`src/rtl/var_assign_table.sv`:
```
// Variable-assignment store for the BCP engine: per-variable value and decision
// level, with write-conflict detection, a live assigned count and a backtrack sweep.
module var_assign_table #(
    parameter int VAR_NUM     = 8,
    parameter int ADDR_WIDTH  = 3,
    parameter int LEVEL_WIDTH = 4
) (
    input  logic                   clock,
    input  logic                   reset,
    input  logic                   en,
    input  logic                   r_w,
    input  logic [ADDR_WIDTH-1:0]  address,
    input  logic [1:0]             din_val,
    input  logic [LEVEL_WIDTH-1:0] din_level,
    output logic [1:0]             dout_val,
    output logic [LEVEL_WIDTH-1:0] dout_level,
    output logic                   conflict,
    input  logic                   bt_start,
    input  logic [LEVEL_WIDTH-1:0] bt_level,
    output logic                   busy,
    output logic [ADDR_WIDTH:0]    assigned_count
);

    typedef enum logic [0:0] {
        S_IDLE  = 1'b0,
        S_SWEEP = 1'b1
    } state_t;

    localparam logic [1:0]            VAL_NONE  = 2'b00;
    localparam logic [1:0]            VAL_ILL   = 2'b11;
    localparam logic [ADDR_WIDTH:0]   VAR_NUM_W = (ADDR_WIDTH+1)'(VAR_NUM);
    localparam logic [ADDR_WIDTH-1:0] LAST_IDX  = ADDR_WIDTH'(VAR_NUM - 1);
    localparam logic [ADDR_WIDTH:0]   CNT_ONE   = (ADDR_WIDTH+1)'(1);

    state_t                   state_q, state_d;
    logic [ADDR_WIDTH-1:0]    idx_q, idx_d;
    logic [LEVEL_WIDTH-1:0]   bt_lvl_q, bt_lvl_d;
    logic [1:0]               val_q [VAR_NUM];
    logic [LEVEL_WIDTH-1:0]   lvl_q [VAR_NUM];
    logic [ADDR_WIDTH:0]      count_q, count_d;
    logic [1:0]               dout_val_q, dout_val_d;
    logic [LEVEL_WIDTH-1:0]   dout_level_q, dout_level_d;
    logic                     conflict_q, conflict_d;
    logic                     busy_q, busy_d;

    logic                     addr_ok_s;
    logic [1:0]               cur_val_s;
    logic [LEVEL_WIDTH-1:0]   cur_lvl_s;
    logic [1:0]               sw_val_s;
    logic [LEVEL_WIDTH-1:0]   sw_lvl_s;
    logic                     upd_s;
    logic [ADDR_WIDTH-1:0]    upd_idx_s;
    logic [1:0]               upd_val_s;
    logic [LEVEL_WIDTH-1:0]   upd_lvl_s;

    function automatic logic is_assigned(input logic [1:0] v);
        return (v != VAL_NONE);
    endfunction

    // Current entry at the access address; out-of-range addresses read as empty.
    always_comb begin
        addr_ok_s = ({1'b0, address} < VAR_NUM_W);
        if (addr_ok_s) begin
            cur_val_s = val_q[address];
            cur_lvl_s = lvl_q[address];
        end else begin
            cur_val_s = VAL_NONE;
            cur_lvl_s = '0;
        end
        sw_val_s = val_q[idx_q];
        sw_lvl_s = lvl_q[idx_q];
    end

    // FSM state register.
    always_ff @(posedge clock) begin
        if (reset) begin
            state_q <= S_IDLE;
        end else begin
            state_q <= state_d;
        end
    end

    // FSM next-state logic.
    always_comb begin
        state_d = state_q;
        case (state_q)
            S_IDLE: begin
                if (bt_start) state_d = S_SWEEP;
                else          state_d = S_IDLE;
            end
            S_SWEEP: begin
                if (idx_q == LAST_IDX) state_d = S_IDLE;
                else                   state_d = S_SWEEP;
            end
            default: state_d = S_IDLE;
        endcase
    end

    // FSM outputs: access decode, conflict detection, sweep clearing and count update.
    always_comb begin
        idx_d        = idx_q;
        bt_lvl_d     = bt_lvl_q;
        count_d      = count_q;
        dout_val_d   = dout_val_q;
        dout_level_d = dout_level_q;
        conflict_d   = 1'b0;
        upd_s        = 1'b0;
        upd_idx_s    = address;
        upd_val_s    = VAL_NONE;
        upd_lvl_s    = '0;
        case (state_q)
            S_IDLE: begin
                if (bt_start) begin
                    // A start request takes priority; any same-cycle access is dropped.
                    idx_d    = '0;
                    bt_lvl_d = bt_level;
                end else if (en && r_w) begin
                    dout_val_d   = cur_val_s;
                    dout_level_d = cur_lvl_s;
                end else if (en && (din_val != VAL_ILL) && addr_ok_s) begin
                    if (din_val == VAL_NONE) begin
                        upd_s = 1'b1;
                        if (is_assigned(cur_val_s)) count_d = count_q - CNT_ONE;
                        else                        count_d = count_q;
                    end else if (!is_assigned(cur_val_s)) begin
                        upd_s     = 1'b1;
                        upd_val_s = din_val;
                        upd_lvl_s = din_level;
                        count_d   = count_q + CNT_ONE;
                    end else if (cur_val_s != din_val) begin
                        conflict_d = 1'b1;
                    end else begin
                        // Re-asserting the same value keeps the original level.
                        upd_s = 1'b0;
                    end
                end else begin
                    upd_s = 1'b0;
                end
            end
            S_SWEEP: begin
                idx_d     = idx_q + ADDR_WIDTH'(1);
                upd_idx_s = idx_q;
                if (is_assigned(sw_val_s) && (sw_lvl_s > bt_lvl_q)) begin
                    upd_s   = 1'b1;
                    count_d = count_q - CNT_ONE;
                end else begin
                    upd_s = 1'b0;
                end
            end
            default: begin
                idx_d = '0;
            end
        endcase
        busy_d = (state_d == S_SWEEP);
    end

    // Entry storage; reset clears every variable.
    always_ff @(posedge clock) begin
        if (reset) begin
            for (int i = 0; i < VAR_NUM; i++) begin
                val_q[i] <= VAL_NONE;
                lvl_q[i] <= '0;
            end
        end else if (upd_s) begin
            val_q[upd_idx_s] <= upd_val_s;
            lvl_q[upd_idx_s] <= upd_lvl_s;
        end else begin
            val_q[upd_idx_s] <= val_q[upd_idx_s];
            lvl_q[upd_idx_s] <= lvl_q[upd_idx_s];
        end
    end

    // Registered outputs and sweep bookkeeping.
    always_ff @(posedge clock) begin
        if (reset) begin
            idx_q        <= '0;
            bt_lvl_q     <= '0;
            count_q      <= '0;
            dout_val_q   <= VAL_NONE;
            dout_level_q <= '0;
            conflict_q   <= 1'b0;
            busy_q       <= 1'b0;
        end else begin
            idx_q        <= idx_d;
            bt_lvl_q     <= bt_lvl_d;
            count_q      <= count_d;
            dout_val_q   <= dout_val_d;
            dout_level_q <= dout_level_d;
            conflict_q   <= conflict_d;
            busy_q       <= busy_d;
        end
    end

    assign dout_val       = dout_val_q;
    assign dout_level     = dout_level_q;
    assign conflict       = conflict_q;
    assign busy           = busy_q;
    assign assigned_count = count_q;

endmodule

```
`config.mk`:
```
export PLATFORM = asap7
export DESIGN_NAME = var_assign_table
export DESIGN_NICKNAME = d
export VERILOG_FILES = /design/src/rtl/var_assign_table.sv
export SDC_FILE = /design/constraint.sdc
export NUM_CORES = 1
export LEC_CHECK = 0
export ABC_AREA = 1
export ABC_CLOCK_PERIOD_IN_PS = 343
export BUFFER_PORTS_ARGS = -buffer_cell BUFx2_ASAP7_75t_R
export CAP_MARGIN = 20
export CORE_MARGIN = 3
export CORE_UTILIZATION = 32
export CORNER = BC
export CTS_BUF_LIST = BUFx2_ASAP7_75t_R BUFx4_ASAP7_75t_R BUFx8_ASAP7_75t_R
export DETAILED_ROUTE_END_ITERATION = 10
export GPL_TIMING_DRIVEN = 0
export PLACE_DENSITY_LB_ADDON = 0.3
export SKIP_CTS_REPAIR_TIMING = 1
export SYNTH_ARGS = -nofsm -noshare
export SYNTH_HDL_FRONTEND = slang
export SYNTH_SLANG_ARGS = --single-unit
export TNS_END_PERCENT = 30
```
`constraint.sdc`:
```
# times in ps, capacitances in fF
create_clock -name clock -period 343 [get_ports clock]
set_input_delay 51.45 -clock clock [delete_from_list [all_inputs] [get_ports clock]]
set_output_delay 51.45 -clock clock [all_outputs]
set_load 1 [all_outputs]
```
=== Word-level counts from Yosys, hierarchy flattened ===
Memory sizes are Yosys's and may differ from the RTL's. A register that Yosys moved wholly into a read port is not among the register bits.
Cells that the tools add are included.

* Input bits: 18
* RAM bits: 48
* Register bits after elaboration: 15
* Memories: 2

{| class="wikitable"
|+ Memory list
! memory !! depth !! width !! read ports !! clocked after Yosys merged registers in !! wr ports !! RTL line !! source
|-
| lvl_q || 8 || 4 || 2 || 2 || 8 || 39 || <nowiki>logic [LEVEL_WIDTH-1:0] lvl_q [VAR_NUM];</nowiki>
|-
| val_q || 8 || 2 || 2 || 1 || 8 || 38 || <nowiki>logic [1:0] val_q [VAR_NUM];</nowiki>
|}

* Muxes and demuxes: 54
* Magnitude comparators: 1
* Eq/ne operators: 11
* $add $sub $neg: 3
* Reduce and logical (&&, ||, !) cells: 13
* Bitwise gates (word level): 6

{| class="wikitable"
|+ Operators by type and width
! operator !! count
|-
| $mux W4 || 15
|-
| $mux W3 || 8
|-
| $mux W1 || 19
|-
| $mux W2 || 8
|-
| $ne A2 B2 Y1 const B || 5
|-
| $pmux W4 S2 || 1
|-
| $reduce_or A7 Y1 || 1
|-
| $ne A3 B3 Y1 const B || 2
|-
| $pmux W3 S2 || 1
|-
| $reduce_and A6 Y1 || 1
|-
| $add A4 B1 Y4 const B || 1
|-
| $gt A4 B4 Y1 || 1
|-
| $not A1 Y1 || 4
|-
| $pmux W1 S2 || 2
|-
| $reduce_and A2 Y1 || 2
|-
| $reduce_bool A2 Y1 || 2
|-
| $reduce_or A4 Y1 || 1
|-
| $sub A4 B1 Y4 const B || 1
|-
| $add A3 B1 Y3 const B || 1
|-
| $eq A3 B3 Y1 const B || 1
|-
| $logic_and A1 B1 Y1 || 3
|-
| $reduce_and A3 Y1 || 1
|-
| $logic_not A2 Y1 || 1
|-
| $ne A2 B1 Y1 const B || 1
|-
| other kinds (4) || 5
|}

=== Longest topological paths before layout ===
Gate-level depths: netlist of the first run.
An unclocked memory read counts as a cell.

* Word-level depth: 15
* Gate-level depth with buffers: 16
* Mapped depth without buffers: 13

=== Least setup slack after synthesis of the first run ===
Ideal clock, no wire load.

* Kind: in2reg
* Start point: in address[1]
* End point: mem lvl_q[0][0]
* Cell stages on the path: 12
* Slack: 77.1 ps
* Data required time: 327.8 ps
* Arrival: 250.7 ps
* Buffers on the path: 2
* Library setup time: 15.2 ps
* Cells stage by stage: BUFx3 BUFx3 NOR2x1 NOR2x1 OAI21x1 NAND2x1 OAI21x1 NAND2x1 OAI21x1 AOI21x1 NAND2x1 NAND2x2

{| class="wikitable"
|+ RTL lines
! what !! RTL line !! source
|-
| from (decl) || 12 || <nowiki>input logic [ADDR_WIDTH-1:0] address,</nowiki>
|-
| to (decl) || 39 ||
|}

==> flow_metrics.tcl, run 1 <==
set metrics [dict create \
    outcome "finished clean" \
    power.density_nw_per_um2 8500 \
    finalCriticalPeriod_ps 290 \
    yosys.area_share.simple_pct 40.4 \
    syn_avg_cell_area_um2 0.123 \
    instances_no_fill 797 \
    swShare_pct 32.0 \
    layout.nets 696 \
    required_ps 389 \
    crit_chain "BUFx6f > INVx6 > BUFx12f > AND3x1 > NOR2x1 > NOR2x1 > NOR2x1 > NAND2x1 > NOR2x1 > NAND2x1 > AOI21x1 > BUFx6f > BUFx12f > NAND3x2 > NAND2x2" \
    die_area_um2 468 \
    firstDrtPassIters 4 \
    ir_drop_mv 2.33 \
    drv_cap 0 \
    worst_pin_slew_ps 91.7 \
    critPathTopFamily "simple AND/OR/NAND/NOR gates" \
    pwr-share-clk_pct 32.1 \
    wire_per_inst_um 2.26 \
    final_common_cell "NAND2x1" \
    grt_pass1_vias 4741 \
    endpoint "lvl_q[0][0]$_SDFFCE_PN0P_" \
    rows 57 \
    critPathKind "flip-flop to flip-flop" \
    p_leak_nw 54.1 \
    reg2reg_depth 15 \
    globalRouteTotalUtil_pct 4.67 \
    cpMaxStageDelayCell "DFFHQNx1" \
    cp_common_cell "NOR2x1" \
    coreArea_um2 240 \
    seq_area_frac_synth_pct 26.1 \
    synth_comb_area_leader "simple AND/OR/NAND/NOR gates" \
    gp_congestion 0.546 \
    synth_top_cell_area_share_pct 26.1 \
    synthesis.nets 657 \
    clock-sinks 70 \
    seqPwrFrac_pct 43.8 \
    layout_common_cells "NAND2x1 (122), INVx1 (91), DFFHQNx1 (70), AOI21x1 (46), BUFx2 (42)" \
    antenna_cells 0 \
    drc 0 \
    slew_viol_final 0 \
    ant_nets 0 \
    dpl_cell_area_um2 83.7 \
    slowest_delay_ps 39 \
    synth_area_leader_cell "DFFHQNx1" \
    vias_per_cell 6.50 \
    yosysWarnings 1 \
    cp-start-kind "flip-flop" \
    worstPathArrival_ps 336 \
    cp-end-kind "flip-flop" \
    timing_hold_violations_final 0 \
    syn_inst 639 \
    final_area_um2 85.5 \
    cts.htree.levels 3 \
    rsz0062_at_grt "false" \
    synth-adder-area-share_pct 0 \
    start_util_pct 32.6 \
    whs_ps 17.1 \
    area_delta_synth_final_pct 9.16 \
    num_io_pins 30 \
    p_switching_mw 0.232 \
    pwr-share-comb_pct 24.1 \
    grt_pass1_wl_mm 2.67 \
    fin_skew_ps 3.09 \
    fmax_ghz 3.45 \
    utilization_pct 35.6 \
    cp.depth 15 \
    insertion_delay_ps 49 \
    p_int_mw 0.494 \
    yosys.cell_types.count 24 \
    synth_seq_cells 70 \
    grt_max_degree 12 \
    setup_tns_ps 0 \
    dp_hpwl_mm 1.40 \
    max_slew_margin_pct 71.3 \
    synthTopCellsByArea "DFFHQNx1 (26%), NAND2x1 (14%), NAND3x2 (7.4%)" \
    drt_iter0_markers 85 \
    synth_compound_area_share_pct 22.0 \
    timing.rr.end "lvl_q[0][0]$_SDFFCE_PN0P_" \
    clock_path_buffers 2 \
    clk_pin_slew_ps 17 \
    cp.buffers_inverters 5 \
    portBuffers 28 \
    setup_viol 0 \
    finalWirelength_mm 1.80 \
    rrSetupSlack_ps 53 \
    syn_area_um2 78.3 \
    timing.final.crit_share_pct 84.5 \
    vias 5181 \
    root_buffer "BUFx4" \
    cts_tree "built" \
    drive_above_1_share_pct 25.6 \
    placedCellCount 781 \
    die_h_um 21.6 \
    hp-class "primary input to flip-flop" \
    cp_max_fo 10 \
    globalRouteOverflowTotal 0 \
    synth-xor-area-share_pct 1.02 \
    cts_made_buffers 9 \
    die_w_um 21.6 \
]
-- Yosys cell counts --
| cell type | count |
|---|---|
| AND2x2 | 12 |
| AND3x1 | 23 |
| AND4x1 | 1 |
| AO21x1 | 40 |
| AOI211x1 | 4 |
| AOI21x1 | 46 |
| BUFx12f | 3 |
| BUFx2 | 14 |
| BUFx3 | 14 |
| BUFx6f | 6 |
| DFFHQNx1 | 70 |
| INVx1 | 91 |
| INVx2 | 3 |
| INVx3 | 1 |
| INVx6 | 1 |
| NAND2x1 | 122 |
| NAND2x2 | 21 |
| NAND3x1 | 34 |
| NAND3x2 | 20 |
| NOR2x1 | 39 |
| OA211x2 | 5 |
| OA21x2 | 26 |
| OAI21x1 | 38 |
| XOR2x2 | 5 |
-- final cells by class --
| type | instances | area (um2) |
|---|---|---|
| Inverter | 96 | 4.34 |
| Buffer | 37 | 3.91 |
| Clock inverter | 3 | 0.190 |
| Tap cell | 114 | 3.32 |
| Timing Repair Buffer | 28 | 2.04 |
| Fill cell | 1183 | 155 |
| Sequential cell | 70 | 20.4 |
| Clock buffer | 13 | 1.62 |
| Multi-Input combinational cell | 436 | 49.6 |
-- power by group through the flow --
| stage | combinational (mW) | clock (mW) | sequential, mW |
|---|---|---|---|
| 2_1_floorplan | 0.148 | 0 | 0.329 |
| 5_1_grt | 0.183 | 0.245 | 0.318 |
| 3_3_place_gp | 0.176 | 0 | 0.330 |
| 4_1_cts | 0.176 | 0.237 | 0.318 |
| 3_5_place_dp | 0.176 | 0 | 0.330 |
| 6_report | 0.175 | 0.234 | 0.318 |
-- flip-flops by register name, indices dropped and copies added, names as in the netlist, 2 cells and up, named ones only --
register,flops
assigned_count,4
bt_lvl_q,4
dout_level,4
dout_val,2
idx_q,3
lvl_q,32
val_q,16
-- routing by layer --
metal	vias up	track usage, %	wire length [um]
M6	0	0	0
M4	49	1.16	107
M5	2	1.52	67
M2	2889	10.9	777
M3	145	9.09	846
M1	2096	-	-
M7	-	0	0
-- through the flow --
| step | worst slack, ps | power, mW |
|---|---|---|
| finish | 53.2 | 0.727 |
| global route | 45.4 | 0.745 |
| CTS | 60.4 | 0.731 |
| detailed placement | 28.3 | 0.505 |
| global placement | 29.3 | 0.505 |
| floorplan | 77.1 | 0.477 |
-- how the worst min path moves through the flow --
| stage | depth (start not counted) | start | slack, ps | to |
|---|---|---|---|---|
| floorplan | 3 | assigned_count[3]$_SDFFE_PP0P_ | 48 | assigned_count[3]$_SDFFE_PP0P_ |
| global placement | 3 | assigned_count[3]$_SDFFE_PP0P_ | 48 | assigned_count[3]$_SDFFE_PP0P_ |
| detailed placement | 3 | assigned_count[3]$_SDFFE_PP0P_ | 48 | assigned_count[3]$_SDFFE_PP0P_ |
| CTS | 2 | bt_level[2] | 15 | bt_lvl_q[2]$_SDFFE_PP0P_ |
| global route | 2 | bt_level[2] | 14 | bt_lvl_q[2]$_SDFFE_PP0P_ |
| finish | 2 | bt_level[2] | 17 | bt_lvl_q[2]$_SDFFE_PP0P_ |
-- cell families after synthesis --
| group | after synthesis |
|---|---|
| AO/OA/AOI/OAI | 159 |
| XOR/XNOR | 5 |
| buffers and inverters | 133 |
| flip-flops | 70 |
| AND/OR/NAND/NOR | 272 |
Power figures use the tool's default switching activity.
==> inputs of run 2 (changes only) <==
--- a/config.mk
+++ b/config.mk
@@ -6,7 +6,7 @@
 export NUM_CORES = 1
 export LEC_CHECK = 0
 export ABC_AREA = 1
-export ABC_CLOCK_PERIOD_IN_PS = 343
+export ABC_CLOCK_PERIOD_IN_PS = 250
 export BUFFER_PORTS_ARGS = -buffer_cell BUFx2_ASAP7_75t_R
 export CAP_MARGIN = 20
 export CORE_MARGIN = 3
==> constraint.sdc (replaced) <==
# times in ps, capacitances in fF
create_clock -name clock -period 250 [get_ports clock]
set_input_delay 37.5 -clock clock [delete_from_list [all_inputs] [get_ports clock]]
set_output_delay 37.5 -clock clock [all_outputs]
set_load 1 [all_outputs]
==> flow_metrics.tcl, run 2 (synthesis results as in run 1) <==
set metrics [dict create \
    setup_tns_ps -1157 \
    rsz0062_at_grt "true" \
    die_area_um2 468 \
    violations "negative setup slack" \
    pwr-share-clk_pct 28.3 \
    critPathKind "flip-flop to flip-flop" \
    largest_register_ffs 32 \
    cp-start-kind "flip-flop" \
    slowest_delay_ps 43 \
    num_io_pins 30 \
    drv_cap 0 \
    grt_pass1_wl_mm 2.76 \
    portBuffers 28 \
    coreArea_um2 240 \
    p_leak_nw 59.6 \
    layout_setup_ws_ps -29.3 \
    timing.rr.end "lvl_q[5][3]$_SDFFCE_PN0P_" \
    cp_common_cell "NAND2x1" \
    fill_cells 1250 \
    dp_hpwl_mm 1.42 \
    ant_nets 0 \
    rrSetupSlack_ps -29 \
    fmax_ghz 3.58 \
    cts_made_buffers 9 \
    cp-end-kind "flip-flop" \
    antenna_cells 0 \
    seq_area_um2 20.4 \
    largestRegisters "lvl_q (32), val_q (16)" \
    max_slew_margin_pct 72.1 \
    globalRouteOverflowTotal 0 \
    final_area_um2 90.4 \
    clk_pin_slew_ps 17 \
    endpoint "lvl_q[5][3]$_SDFFCE_PN0P_" \
    power.density_nw_per_um2 11000 \
    instances_no_fill 836 \
    rows 57 \
    layout_common_cells "NAND2x1 (119), INVx1 (87), DFFHQNx1 (70), BUFx2 (48), AOI21x1 (46)" \
    grt_max_degree 12 \
    dpl_cell_area_um2 84.0 \
    timing.final.crit_share_pct 112 \
    wl_m4_um 144 \
    gp_congestion 0.542 \
    globalRouteTotalUtil_pct 4.84 \
    pwr-share-comb_pct 27.9 \
    setup_viol 52 \
    swShare_pct 33.5 \
    die_w_um 21.6 \
    total_power_mw 0.996 \
    clock-sinks 70 \
    p_int_mw 0.662 \
    ir_drop_mv 3.38 \
    layout.nets 735 \
    firstDrtPassIters 4 \
    slew_viol_final 0 \
    placedCellCount 781 \
    p_switching_mw 0.334 \
    die_h_um 21.6 \
    multiInputGateArea_um2 50.1 \
    worst_pin_slew_ps 89.1 \
    cts_tree "built" \
    vias 5459 \
    utilization_pct 37.6 \
    worstPathArrival_ps 319 \
    outcome "finished with violations" \
    cts.htree.levels 3 \
    drt_iter0_markers 85 \
    seqPwrFrac_pct 43.8 \
    crit_chain "BUFx6f > INVx8 > BUFx4f > NAND2x1 > NAND2x1 > AOI21x1 > OAI21x1 > INVx1 > NOR2x1 > NAND2x1 > NAND2x1 > AOI21x1 > BUFx6f > BUFx6f > BUFx6f > NAND3x1 > NAND2x1" \
    start_util_pct 32.6 \
    grt_pass1_vias 4820 \
    final_common_cell "NAND2x1" \
    area_delta_synth_final_pct 15.5 \
    wire_per_inst_um 2.30 \
    top_register "lvl_q" \
    insertion_delay_ps 49 \
    vias_per_cell 6.53 \
    wl_m3_um 902 \
    reg2reg_depth 17 \
    drive_above_1_share_pct 31.2 \
    clock_path_buffers 2 \
    finalWirelength_mm 1.92 \
    cp_max_fo 6 \
    m2_length_um 836 \
    timing_hold_violations_final 0 \
    root_buffer "BUFx4" \
    required_ps 290 \
    drc 0 \
    finalCriticalPeriod_ps 279 \
    cpMaxStageDelayCell "DFFHQNx1" \
    fin_skew_ps 4.02 \
    hp-class "primary input to flip-flop" \
]
## run 2: power by group through the flow
stage	clock network, mW	logic, mW	registers, mW
2_1_floorplan	0	0.206	0.451
3_3_place_gp	0	0.244	0.452
3_5_place_dp	0	0.245	0.452
4_1_cts	0.287	0.245	0.436
5_1_grt	0.300	0.288	0.436
6_report	0.282	0.277	0.436
## run 2: worst min path at each step
stage / end / depth (start not counted) / start
finish: bt_lvl_q[2]$_SDFFE_PP0P_ / 3 / bt_level[2]
global route: bt_lvl_q[3]$_SDFFE_PP0P_ / 3 / bt_level[3]
CTS: bt_lvl_q[2]$_SDFFE_PP0P_ / 2 / bt_level[2]
detailed placement: dout_level[1]$_SDFFE_PP0P_ / 3 / dout_level[1]$_SDFFE_PP0P_
global placement: dout_level[1]$_SDFFE_PP0P_ / 3 / dout_level[1]$_SDFFE_PP0P_
floorplan: bt_lvl_q[0]$_SDFFE_PP0P_ / 1 / bt_level[0]
## run 2: cell type report
cell class	instances	share of cell area, %
Tap cell	114	3.68
Clock inverter	4	0.290
Buffer	37	4.48
Timing Repair Buffer	66	7.13
Timing Repair inverter	1	0.113
Inverter	96	4.92
Sequential cell	70	22.6
Clock buffer	12	1.37
Multi-Input combinational cell	436	55.4
## run 2: per-stage QoR
stage | hold slack, ps | worst slack [ps]
floorplan | 43.1 | -1.45
global placement | 48.5 | -48.3
detailed placement | 48.4 | -49.3
CTS | 1.11 | -36.0
global route | 12.0 | -38.4
finish | 15.4 | -29.3
## run 2: worst max-delay path, delay by kind of cell, from the launching register on
family	cells	cell delay (ps)
DFF	1	43
buffers and inverters	7	104
AOI/OAI and AO/OA	3	47
and+or+nand+nor	7	64
## run 2: per-layer routing
layer	part of all wire [%]	global-route usage [%]
M7	0	0
M6	0	0
M5	2.0	1.03
M4	7.5	1.50
M3	47	9.08
M2	43	11.9
